<file path="src/rtl/cpu_pkg.sv">
// rtl/cpu_pkg.sv - shared datapath widths and MEM/WB control bundle for the five-stage core
package cpu_pkg;

  localparam int XLEN = 32;
  localparam int RA_W = 5;

  // MEM/WB control bits carried from ID/EX through EX/MEM
  typedef struct packed {
    logic reg_write;
    logic mem_to_reg;
    logic mem_read;
    logic mem_write;
  } memwb_ctrl_t;

  // A bubble carries no side effects: no register write, no memory access
  localparam memwb_ctrl_t CTRL_BUBBLE = '0;

  // Writes to x0 are architecturally discarded, so never store them as writes
  function automatic memwb_ctrl_t suppress_x0(input memwb_ctrl_t ctrl, input logic rd_is_zero);
    memwb_ctrl_t res;
    res = ctrl;
    if (rd_is_zero) begin
      res.reg_write = 1'b0;
    end
    return res;
  endfunction

endpackage

</file>
<file path="src/rtl/stall_counter.sv">
// rtl/stall_counter.sv - free-running 32-bit count of data cache stall cycles
module stall_counter (
  input  logic        clk_i,
  input  logic        rst_i,
  input  logic        en_i,
  output logic [31:0] count_o
);

  // Count every stalled cycle; natural wrap from all-ones back to zero
  always_ff @(posedge clk_i) begin
    if (rst_i) begin
      count_o <= 32'd0;
    end else if (en_i) begin
      count_o <= count_o + 32'd1;
    end
  end

endmodule

</file>
<file path="src/rtl/ex_mem_reg.sv">
// rtl/ex_mem_reg.sv - EX/MEM pipeline register with stall hold, deferred flush and forwarding taps; optional stall counter under EX_MEM_STALL_CNT_EN
module ex_mem_reg #(
  parameter int XLEN = cpu_pkg::XLEN,
  parameter int RA_W = cpu_pkg::RA_W
) (
  input  logic            clk_i,
  input  logic            rst_i,
  input  logic            Valid_i,
  input  logic [XLEN-1:0] ALUResult_i,
  input  logic [XLEN-1:0] MemData_i,
  input  logic [RA_W-1:0] RdAddr_i,
  input  logic            RegWrite_i,
  input  logic            MemtoReg_i,
  input  logic            MemRead_i,
  input  logic            MemWrite_i,
  input  logic            Stall_i,
  input  logic            Flush_i,
  output logic            Valid_o,
  output logic [XLEN-1:0] ALUResult_o,
  output logic [XLEN-1:0] MemData_o,
  output logic [RA_W-1:0] RdAddr_o,
  output logic            RegWrite_o,
  output logic            MemtoReg_o,
  output logic            MemRead_o,
  output logic            MemWrite_o,
  output logic            MemReq_o,
`ifdef EX_MEM_STALL_CNT_EN
  output logic            FwdEn_o,
  output logic [31:0]     StallCnt_o
`else
  output logic            FwdEn_o
`endif
);

  import cpu_pkg::*;

  logic            valid_q;
  logic [XLEN-1:0] alu_q;
  logic [XLEN-1:0] mem_data_q;
  logic [RA_W-1:0] rd_q;
  memwb_ctrl_t     ctrl_q;
  memwb_ctrl_t     ctrl_in;
  memwb_ctrl_t     ctrl_live;
  logic            flush_pending_q;

  assign ctrl_in = suppress_x0('{reg_write:  RegWrite_i,
                                 mem_to_reg: MemtoReg_i,
                                 mem_read:   MemRead_i,
                                 mem_write:  MemWrite_i},
                               (RdAddr_i == '0));

  // Reset, then stall hold (remembering any flush), then bubble on flush, else capture EX
  always_ff @(posedge clk_i) begin
    if (rst_i) begin
      valid_q         <= 1'b0;
      alu_q           <= '0;
      mem_data_q      <= '0;
      rd_q            <= '0;
      ctrl_q          <= CTRL_BUBBLE;
      flush_pending_q <= 1'b0;
    end else if (Stall_i) begin
      if (Flush_i) begin
        flush_pending_q <= 1'b1;
      end
    end else if (Flush_i || flush_pending_q) begin
      valid_q         <= 1'b0;
      ctrl_q          <= CTRL_BUBBLE;
      flush_pending_q <= 1'b0;
    end else begin
      valid_q    <= Valid_i;
      alu_q      <= ALUResult_i;
      mem_data_q <= MemData_i;
      rd_q       <= RdAddr_i;
      ctrl_q     <= ctrl_in;
    end
  end

  // An invalid entry must never request memory or write a register
  assign ctrl_live   = valid_q ? ctrl_q : CTRL_BUBBLE;

  assign Valid_o     = valid_q;
  assign ALUResult_o = alu_q;
  assign MemData_o   = mem_data_q;
  assign RdAddr_o    = rd_q;
  assign RegWrite_o  = ctrl_live.reg_write;
  assign MemtoReg_o  = ctrl_live.mem_to_reg;
  assign MemRead_o   = ctrl_live.mem_read;
  assign MemWrite_o  = ctrl_live.mem_write;

  // Both taps depend only on registered state, so a stall keeps them stable
  assign MemReq_o    = ctrl_live.mem_read | ctrl_live.mem_write;
  assign FwdEn_o     = ctrl_live.reg_write & ~ctrl_live.mem_to_reg;

`ifdef EX_MEM_STALL_CNT_EN
  stall_counter u_stall_counter (
    .clk_i   (clk_i),
    .rst_i   (rst_i),
    .en_i    (Stall_i),
    .count_o (StallCnt_o)
  );
`endif

endmodule

</file>
<file path="config.mk">
export PLATFORM = ihp-sg13g2
export DESIGN_NAME = ex_mem_reg
export DESIGN_NICKNAME = d
export VERILOG_FILES = /design/src/rtl/cpu_pkg.sv /design/src/rtl/stall_counter.sv /design/src/rtl/ex_mem_reg.sv
export SDC_FILE = /design/constraint.sdc
export NUM_CORES = 1
export LEC_CHECK = 0
export BUFFER_PORTS_ARGS = -buffer_cell sg13g2_buf_4
export CORE_MARGIN = 18
export CORE_UTILIZATION = 44
export DETAILED_ROUTE_END_ITERATION = 12
export PLACE_DENSITY = 0.78
export SLEW_MARGIN = 20
export SYNTH_ARGS = -nofsm -noshare
export SYNTH_HDL_FRONTEND = slang
export SYNTH_HIERARCHICAL = 1
export SYNTH_SLANG_ARGS = --single-unit
</file>
<file path="constraint.sdc">
create_clock -name clk_i -period 0.8 [get_ports clk_i]
set_input_delay 0.16 -clock clk_i [delete_from_list [all_inputs] [get_ports clk_i]]
set_output_delay 0.16 -clock clk_i [all_outputs]
set_load 0.05 [all_outputs]
</file>
==> results of run 1 <==
-- cells in the mapped netlist, drive strengths merged --
| cell type | n | area [sq um] |
|---|---|---|
| nand2 | 138 | 1000 |
| dfrbpq | 75 | 3670 |
| a21oi | 69 | 626 |
| buf | 24 | 339 |
| nor2 | 6 | 43.5 |
| a22oi | 4 | 43.4 |
| and2 | 4 | 36.3 |
| inv | 2 | 10.9 |
| nand3b | 2 | 25.4 |
| nor2b | 2 | 18.1 |
| nor3 | 2 | 25.4 |
| nor4 | 1 | 10.9 |
| o21ai | 1 | 9.07 |
| or3 | 1 | 12.7 |
| tiehi | 1 | 7.26 |
-- worst reg2reg max path: stages, from the launching register on --
cell and delay [ns]:
dfrbpq_1 0.19, nor3_2 0.10, buf_2 0.12, buf_8 0.09, buf_1 0.10, nand2_1 0.09, a21oi_1 0.11
-- state kept, by name, summed over array words and instances, names as in the netlist --
name / flops
ALUResult_o: 32
MemData_o: 32
RdAddr_o: 5
ctrl_q: 4
Valid_o: 1
flush_pending_q: 1
-- cell families after synthesis --
kind of cell | share of synthesized area [%]
AND/OR/NAND/NOR | 20.0
other | 0.123
buffers and inverters | 5.95
AO/OA/AOI/OAI | 11.5
flip-flops | 62.4
-- area by class of cell --
class                   instances  area (sq um)
repair buffers                316          5130
flip-flops and latches         75          3800
multi-input cells             230          1930
fillers                       301          1160
tie cells                      75           544
clock buffers                  27           464
clock inverters                 5          27.2
inverters                       2          16.3
-- final timing paths --
kind | cells after the start | slack [ns] | startpoint | end
hold reg to reg | 2 | 0.32 | MemData_o[25] | MemData_o[25]
setup / recovery | 3 | -0.25 | Valid_o | FwdEn_o
setup reg to reg | 6 | -0.13 | flush_pending_q | ALUResult_o[23]
hold / removal | 3 | 0.01 | MemData_i[17] | MemData_o[17]
-- power by group --
group	internal, mW	switching, mW	total (mW)
clock network	1.67	1.14	2.80
registers	5.32	0.0919	5.41
logic	0.862	0.725	1.59
total	7.85	1.95	9.80
-- metrics by stage --
stage	setup slack [ns]	utilization [%]	power [mW]	instances	area, sq um
2_1_floorplan	-0.104	-	5.89	406	6440
3_3_place_gp	-0.0628	68.5	6.41	581	8950
3_5_place_dp	-0.0973	68.5	6.43	581	8950
4_1_cts	-0.246	87.7	9.58	688	11500
5_1_grt	-0.329	91.2	10.0	730	11900
6_report	-0.247	91.2	9.80	730	11900
-- metal layers --
layer	share of wire, %	vias to the layer above	routed length, um	track usage [%]
Metal1	-	1845	-	-
Metal5	0.013	-	3	0
Metal4	9.5	2	2160	0.237
Metal2	56	1980	12800	33.5
Metal3	35	255	7890	14.3
-- what timing repair did --
| action | 4_1_cts | 5_1_grt |
|---|---|---|
| endpoints found under the hold margin | 64 | 4 |
| endpoints found under the setup margin | 145 | 150 |
| hold buffers | 64 | 4 |
| setup buffers | 11 | 38 |
| pin swaps | 4 | 4 |
| resized for setup | 155 | 14 |
==> out/results.tsv, run 1 <==
metric	value	unit
status	complete, but fails checks	
failed_checks	max-fanout violations, negative setup slack	
grt_usage	11.4	%
relSlewSlack	92.3	%
place_congestion	0.564	
wl	22800	um
grt_first_pass_wirelength	28700	um
critPathLaunchType	register	
die_area	0.0230	sq mm
grt_setup_unrepaired	true	
fin_ws	-0.247	ns
path_buf_inv	1	
dr.pass1.iters	4	
drive_above_1_share	40.0	%
hold_slack	0.0105	ns
clockRootBuffer	buf_4	
cp.arrival	0.89	ns
port_buffers	153	
setup_viol	78	
rows	30	
syn_avg_cell_area	17.7	sq um
worst-slew-pin-transition	0.192	ns
cp_slowest_cell	dfrbpq_2	
timing.fmax	955	MHz
hold_violations	0	
grt_pass1_vias	3761	
cap_violations	0	
pin_count	154	
critPathKind	reg -> out	
core_area	0.0131	sq mm
setup_tns	-5.62	ns
vdd_drop_max	15.0	mV
ant_nets	0	
vias	4082	
final_cell_mix	136 x nand2_1, 112 x buf_8, 84 x buf_4, 75 x tiehi, 70 x buf_1	
grt-ovfl-total	0	
power_density	823	mW/mm^2
wl_per_cell	31.3	um
syn_to_final_growth	102	%
skew	0.00604	ns
initial_core_util	45.0	%
drv_fanout	1	
clock_path_buffers	2	
yosysSeqAreaShare	62.4	%
crit_fanout	5	
dp_hpwl	12400	um
antenna_found_initial	0	
final_common_cell	nand2_1	
final_nets	795	
power.leakage	246	nW
cts-buffers-inserted	17	
fin_crit	1.05	ns
insertedDiodeCount	0	
crit_chain	and2_2, nor2b_2, buf_8	
tap_cells	0	
viasPerCell	5.59	
crit_required	0.64	ns
drc	0	
ys_ff_latch	75	
ys_warn_count	3	
clk_pin_slew	0.03	ns
synth_area	0.00588	sq mm
clk_latency	0.34	ns
cts_sinks	75	
path_delay_family	simple AND/OR/NAND/NOR gates	
hold_class	in -> reg	
drt-initial-drc-count	430	
finalCritPeriodShare	131	%
crit_path_end_kind	primary output	
ys_types	19	
synth_cells	332	
max_stage_delay	0.21	ns
h-tree-depth	4	
fp.dieW	152	um
grt_max_degree	17	
die_h	152	um
cts_tree	built	
drv_slew	0	
(Power assumes the default switching activity.)
==> inputs of run 2 (changes only) <==
--- a/config.mk
+++ b/config.mk
@@ -6,7 +6,7 @@
 export NUM_CORES = 1
 export LEC_CHECK = 0
 export BUFFER_PORTS_ARGS = -buffer_cell sg13g2_buf_4
-export CORE_MARGIN = 18
+export CORE_MARGIN = 20
 export CORE_UTILIZATION = 44
 export DETAILED_ROUTE_END_ITERATION = 12
 export PLACE_DENSITY = 0.78
==> run 2 against run 1 <==
  * The run now fails in 4_1_cts
  * Synthesized area unchanged
  * Synthesized cell count did not move
==> out/results.tsv, run 2 <==
metric	value	unit	change
status	did not finish		was complete, but fails checks
haltStage	4_1_cts		
stop_error	[ERROR DPL-0033] detailed placement checks failed during check placement.		
clockRootBuffer	buf_4		unchanged
synth_common_cells	138 x nand2_1, 75 x dfrbpq_1, 69 x a21oi_1, 9 x buf_8, 8 x buf_1		unchanged
clock_path_buffers	2		unchanged
synth_top_cell_area_share	62.4	%	unchanged
port_buffers	153		unchanged
cts_resized	314		was 155
place_congestion	0.561		was 0.564
ys_warn_count	3		unchanged
synth_area	0.00588	sq mm	unchanged
ys_types	19		unchanged
fp.dieW	156	um	was 152 um
h-tree-depth	4		unchanged
synth_cells	332		unchanged
ys_ff_latch	75		unchanged
rows	29		was 30
place_area	0.00887	sq mm	was 0.00895 sq mm
yosysMostFrequentCell	nand2_1		unchanged
syn_avg_cell_area	17.7	sq um	unchanged
yosysSeqAreaShare	62.4	%	unchanged
cts-buffers-inserted	17		unchanged
synth_area_leaders	dfrbpq_1 62%, nand2_1 17%, a21oi_1 11%		unchanged
post-cts-setup-buffer-count	20		was 11
cts_sinks	75		unchanged
synthFlopType	dfrbpq_1		unchanged
die_h	156	um	was 152 um
ctsHoldBuffers	54		was 64
pin_count	154		unchanged
dp_hpwl	12200	um	was 12400 um
initial_core_util	46.6	%	was 45.0%
synth_top_area_cell	dfrbpq_1		unchanged
## run 2: cells by family after synthesis
| group | after synthesis | share of synthesized area (%) |
|---|---|---|
| compound gates | 74 | 11.5 |
| other cells | 1 | 0.123 |
| simple gates | 156 | 20.0 |
| flops | 75 | 62.4 |
| buf+inv | 26 | 5.95 |
## run 2: through the flow
step,worst slack [ns],instances
after floorplan,-0.104,406
after global placement,-0.0983,583
after detailed placement,-0.145,583
==> inputs of run 3 (changes only) <==
--- a/config.mk
+++ b/config.mk
@@ -7,9 +7,9 @@
 export LEC_CHECK = 0
 export BUFFER_PORTS_ARGS = -buffer_cell sg13g2_buf_4
 export CORE_MARGIN = 20
-export CORE_UTILIZATION = 44
+export CORE_UTILIZATION = 40
 export DETAILED_ROUTE_END_ITERATION = 12
-export PLACE_DENSITY = 0.78
+export PLACE_DENSITY_LB_ADDON = 0.15
 export SLEW_MARGIN = 20
 export SYNTH_ARGS = -nofsm -noshare
 export SYNTH_HDL_FRONTEND = slang
==> constraint.sdc (replaced) <==
create_clock -name clk_i -period 1 [get_ports clk_i]
set_input_delay 0.2 -clock clk_i [delete_from_list [all_inputs] [get_ports clk_i]]
set_output_delay 0.2 -clock clk_i [all_outputs]
set_load 0.05 [all_outputs]
==> run 3 against run 2 <==
  * The flow now finishes, with violations (max-fanout violations, negative setup slack)
==> out/results.tsv, run 3 (synthesis results as in run 1) <==
metric	value	unit	change
cap_violations	0		
wl	14100	um	
port_buffers	153		unchanged
pin_count	154		unchanged
grt_usage	7.53	%	
drt-initial-drc-count	119		
power_switching	1.32	mW	
final_common_cell	buf_4		
place_inst	577		was 583
critPathKind	reg -> out		
place_congestion	0.565		was 0.561
syn_to_final_growth	58.2	%	
cts_sinks	75		unchanged
power.leakage	379	nW	
cp_slowest_cell	dfrbpq_2		
fin_area	0.00931	sq mm	
dp_hpwl	11800	um	was 12200 um
post-route-util	65.7	%	
crit_start	Valid_o		
timing.fmax	952	MHz	
clkPwrFrac	30.0	%	
clk_pin_slew	0.03	ns	
rows	31		was 29
tap_cells	0		
clock_path_buffers	2		unchanged
grt_first_pass_wirelength	21600	um	
final_nets	676		
p_comb_share	11.0	%	
grt_setup_unrepaired	true		
ff2ff_setup_slack	0.08	ns	
r2r_cells	5		
grt_max_degree	17		
p_int	5.91	mW	
path_delay_family	simple AND/OR/NAND/NOR gates		
r2r_end	ALUResult_o[18]		
power_density	777	mW/mm^2	
crit_fanout	5		
fin_crit	1.05	ns	
status	complete, but fails checks		was did not finish
vdd_drop_max	28.3	mV	
grt-ovfl-total	0		
setup_viol	3		
drc	0		
min_to	ALUResult_o[18]		
pre_cts_ws	0.00530	ns	was -0.145 ns
vias	2852		
dr.pass1.iters	4		
path_buf_inv	1		
finalCritPeriodShare	105	%	
multi_input_area	0.00187	sq mm	
insertedDiodeCount	0		
failed_checks	max-fanout violations, negative setup slack		
final_cell_mix	156 x buf_4, 138 x nand2_1, 75 x tiehi, 73 x dfrbpq_1, 69 x a21oi_1		
place_area	0.00873	sq mm	was 0.00887 sq mm
clockRootBuffer	buf_4		unchanged
crit_chain	and2_2, nor2b_2, buf_8		
min_from	rst_i		
initial_core_util	41.5	%	was 46.6%
relSlewSlack	92.5	%	
drv_slew	0		
hold_depth	2		
worst-slew-pin-transition	0.188	ns	
p_sw_share	18.3	%	
instances_no_fill	611		
fillers	706		
grt_pass1_vias	3154		
skew	0.00382	ns	
ctsHoldBuffers	0		was 54
r2r_start	flush_pending_q		
hold_class	in -> reg		
cts-buffers-inserted	17		unchanged
power.total	7.23	mW	
seq_area	0.00368	sq mm	
die_area	0.0260	sq mm	
core_area	0.0142	sq mm	
wl_per_cell	23.1	um	
critPathLaunchType	register		
crit_path_end_kind	primary output		
power_frac_seq	59.0	%	
fp.dieW	161	um	was 156 um
die_h	161	um	was 156 um
cp.arrival	0.85	ns	
antenna_found_initial	0		
clk_latency	0.33	ns	
cts_tree	built		
max_stage_delay	0.20	ns	
drive_above_1_share	32.6	%	
ant_nets	0		
hold_violations	0		
h-tree-depth	4		unchanged
fin_ws	-0.0503	ns	
drv_fanout	1		
viasPerCell	4.67		
crit_required	0.80	ns	
## run 3: how the worst max path moves through the flow
stage	endpoint	cells after the start	slack [ns]
2_1_floorplan	FwdEn_o	2	0.06
3_3_place_gp	ALUResult_o[18]	6	0.05
3_5_place_dp	MemData_o[26]	6	0.005
4_1_cts	FwdEn_o	3	-0.07
5_1_grt	MemtoReg_o	3	-0.12
6_report	FwdEn_o	3	-0.05
## run 3: timing repair
action	4_1_cts	5_1_grt
endpoints found under the setup margin	4	33
gates resized for setup	6	5
setup buffers	2	0
pin swaps	3	2
endpoints found under the hold margin	0	0
## run 3: per-stage QoR
stage          hold slack [ns]  TNS [ns]
2_1_floorplan            0.270         0
3_3_place_gp             0.287         0
3_5_place_dp             0.292         0
4_1_cts                0.00928    -0.120
5_1_grt               0.000466    -0.344
6_report                0.0203    -0.111
## run 3: metal layers
layer / wire [um] / track usage, % / up-vias
Metal5: 0 / 0 / -
Metal3: 6060 / 11.8 / 17
Metal4: 102 / 0 / 0
Metal1: - / - / 1603
Metal2: 7930 / 19.2 / 1232
## run 3: area by class of cell
class | instances | share of cell area, %
clock buffers | 27 | 4.99
clock inverters | 5 | 0.292
inverters | 2 | 0.136
multi-input cells | 230 | 20.1
flip-flops and latches | 75 | 39.5
tie cells | 75 | 5.85
repair buffers | 197 | 29.2
## run 3: power groups by stage
stage	registers (mW)	clock network (mW)	logic [mW]
final	4.26	2.17	0.796
after detailed placement	4.31	0	0.793
after floorplan	4.49	0	0.221
after global routing	4.27	2.34	0.860
after global placement	4.30	0	0.787
after CTS	4.26	2.23	0.797
==> inputs of run 4 (changes only) <==
--- a/config.mk
+++ b/config.mk
@@ -7,7 +7,7 @@
 export LEC_CHECK = 0
 export BUFFER_PORTS_ARGS = -buffer_cell sg13g2_buf_4
 export CORE_MARGIN = 20
-export CORE_UTILIZATION = 40
+export CORE_UTILIZATION = 48
 export DETAILED_ROUTE_END_ITERATION = 12
 export PLACE_DENSITY_LB_ADDON = 0.15
 export SLEW_MARGIN = 20
==> run 4 against run 3 <==
  * The run still ends with max-fanout violations, negative setup slack unresolved
  * Non-clock buffer count increased by 4
  * Via count increased by 3.9%
  * Total power decreased by 0.32%
  * Core utilization increased by 14 points
  * Clock-buffer cell count unchanged
  * Sequential share of layout area about the same
  * Die area decreased by 13%
  * Flip-flop and latch count unchanged
  * Critical path type unchanged
  * Critical endpoint unchanged
  * Largest power group unchanged
==> out/results.tsv, run 4 (synthesis results as in run 1) <==
metric	value	unit	change
clk_latency	0.33	ns	about the same
rows	28		was 31
final_cell_mix	152 x buf_4, 138 x nand2_1, 75 x tiehi, 74 x dfrbpq_1, 69 x a21oi_1		was 156 x buf_4, 138 x nand2_1, 75 x tiehi, 73 x dfrbpq_1, 69 x a21oi_1
die_h	151	um	was 161 um
h-tree-depth	4		unchanged
crit_path_end	FwdEn_o		unchanged
drt-initial-drc-count	168		was 119
critPathLaunchType	register		unchanged
pin_count	154		unchanged
syn_to_final_growth	58.0	%	was 58.2%
skew	0.00518	ns	was 0.00382 ns
insertedDiodeCount	0		unchanged
viasPerCell	4.82		was 4.67
vdd_drop_max	11.0	mV	was 28.3 mV
hold_violations	0		unchanged
grt_setup_unrepaired	true		unchanged
cp_slowest_cell	dfrbpq_2		unchanged
grt_first_pass_wirelength	21900	um	was 21600 um
clockRootBuffer	buf_4		unchanged
place_inst	580		was 577
clock_path_buffers	2		unchanged
hold_class	in -> reg		unchanged
drive_above_1_share	31.9	%	was 32.6%
cts-buffers-inserted	17		unchanged
r2r_start	flush_pending_q		unchanged
ant_nets	0		unchanged
final_nets	680		was 676
max_stage_delay	0.20	ns	about the same
die_area	0.0227	sq mm	was 0.0260 sq mm
worst-slew-pin-transition	0.185	ns	was 0.188 ns
crit_fanout	5		unchanged
post-route-util	79.6	%	was 65.7%
tap_cells	0		unchanged
crit_chain	and2_2, nor2b_2, buf_8		unchanged
grt_max_degree	17		unchanged
power_density	775	mW/mm^2	was 777 mW/mm^2
grtUsagemetal3	12.3	%	was 11.8%
critPathKind	reg -> out		unchanged
ff2ff_setup_slack	0.06	ns	was 0.08 ns
fillers	472		was 706
crit_required	0.80	ns	about the same
initial_core_util	50.4	%	was 41.5%
finalCritPeriodShare	105	%	about the same
core_area	0.0117	sq mm	was 0.0142 sq mm
timing.fmax	956	MHz	was 952 MHz
wl_metal4	277	um	was 102 um
cap_violations	0		unchanged
ctsHoldBuffers	0		unchanged
crit_start	Valid_o		unchanged
grt_usage	8.92	%	was 7.53%
wl_per_cell	24.1	um	was 23.1 um
fp.dieW	151	um	was 161 um
instances_no_fill	615		was 611
place_congestion	0.565		about the same
relSlewSlack	92.6	%	was 92.5%
dp_hpwl	12200	um	was 11800 um
drt-metal2-wl	8750	um	was 7930 um
status	complete, but fails checks		unchanged
drv_slew	0		unchanged
fin_crit	1.05	ns	about the same
drv_fanout	1		unchanged
fin_ws	-0.0457	ns	was -0.0503 ns
failed_checks	max-fanout violations, negative setup slack		unchanged
grt_pass1_vias	3155		was 3154
clk_pin_slew	0.03	ns	about the same
wl_metal3	5820	um	was 6060 um
grtUsagemetal2	24.8	%	was 19.2%
cts_tree	built		unchanged
antenna_found_initial	0		unchanged
port_buffers	153		unchanged
crit_path_end_kind	primary output		unchanged
grt-ovfl-total	0		unchanged
setup_viol	4		was 3
power.total	7.21	mW	was 7.23 mW
power.leakage	232	nW	was 379 nW
wl	14800	um	was 14100 um
r2r_end	ALUResult_o[8]		was ALUResult_o[18]
final_common_cell	buf_4		unchanged
vias	2963		was 2852
pre_cts_ws	-0.0178	ns	was 0.00530 ns
busiest_layer	Metal2		unchanged
cp.arrival	0.85	ns	about the same
drc	0		unchanged
grt_use_metal4	0.124	%	was 0%
r2r_cells	5		unchanged
dr.pass1.iters	4		unchanged
cts_sinks	75		unchanged
run 4: cell count changes in the layout (fill, tap and decap cells not counted), sizes merged:
cell | before | now
buf | 224 | 228
run 4: worst max-delay path: cells and delay by family (launching register included):
family | cells | cell delay (ns)
and+or+nand+nor | 2 | 0.22
buffers and inverters | 1 | 0.10
DFF | 1 | 0.20
run 4: area by class of cell:
cell class	instances	area, sq um	share of cell area, %
inverter	2	12.7	0.137
multi-input combinational	230	1870	20.1
clock inverter	5	27.2	0.293
tie	75	544	5.85
timing repair buffer	201	2710	29.1
sequential	75	3680	39.5
clock buffer	27	464	5.00
run 4: worst min-delay path by stage:
stage,to,depth (start not counted),slack [ns],startpoint
4_1_cts,ALUResult_o[16],2,0.02,rst_i
5_1_grt,ALUResult_o[16],2,0.008,rst_i
2_1_floorplan,ctrl_q[3],2,0.27,ctrl_q[3]
3_3_place_gp,ALUResult_o[16],2,0.29,ALUResult_o[16]
6_report,RdAddr_o[4],2,0.03,rst_i
3_5_place_dp,ALUResult_o[6],2,0.29,ALUResult_o[6]
run 4: timing repair:
action,CTS,global route
pin swaps,3,0
gates resized for setup,6,5
setup buffers,3,0
setup endpoints to repair,5,10
run 4: routing by layer:
layer / part of all wire (%) / vias up
Metal1: - / 1621
Metal2: 59 / 1295
Metal3: 39 / 47
Metal4: 1.9 / 0
Metal5: 0 / -
run 4: per-stage QoR:
| step | cell area, sq um | TNS, ns | hold WS [ns] |
|---|---|---|---|
| floorplan | 6430 | 0 | 0.270 |
| global placement | 8720 | 0 | 0.285 |
| detailed placement | 8720 | -0.0908 | 0.292 |
| CTS | 9270 | -0.140 | 0.0180 |
| global route | 9300 | -0.299 | 0.00759 |
| finish | 9300 | -0.0992 | 0.0325 |
run 4: report_power, final:
part / internal [mW] / switching, mW / total [mW]
clock: 1.33 / 0.811 / 2.14
sequential: 4.22 / 0.0484 / 4.27
combinational: 0.351 / 0.448 / 0.799
total: 5.90 / 1.31 / 7.21
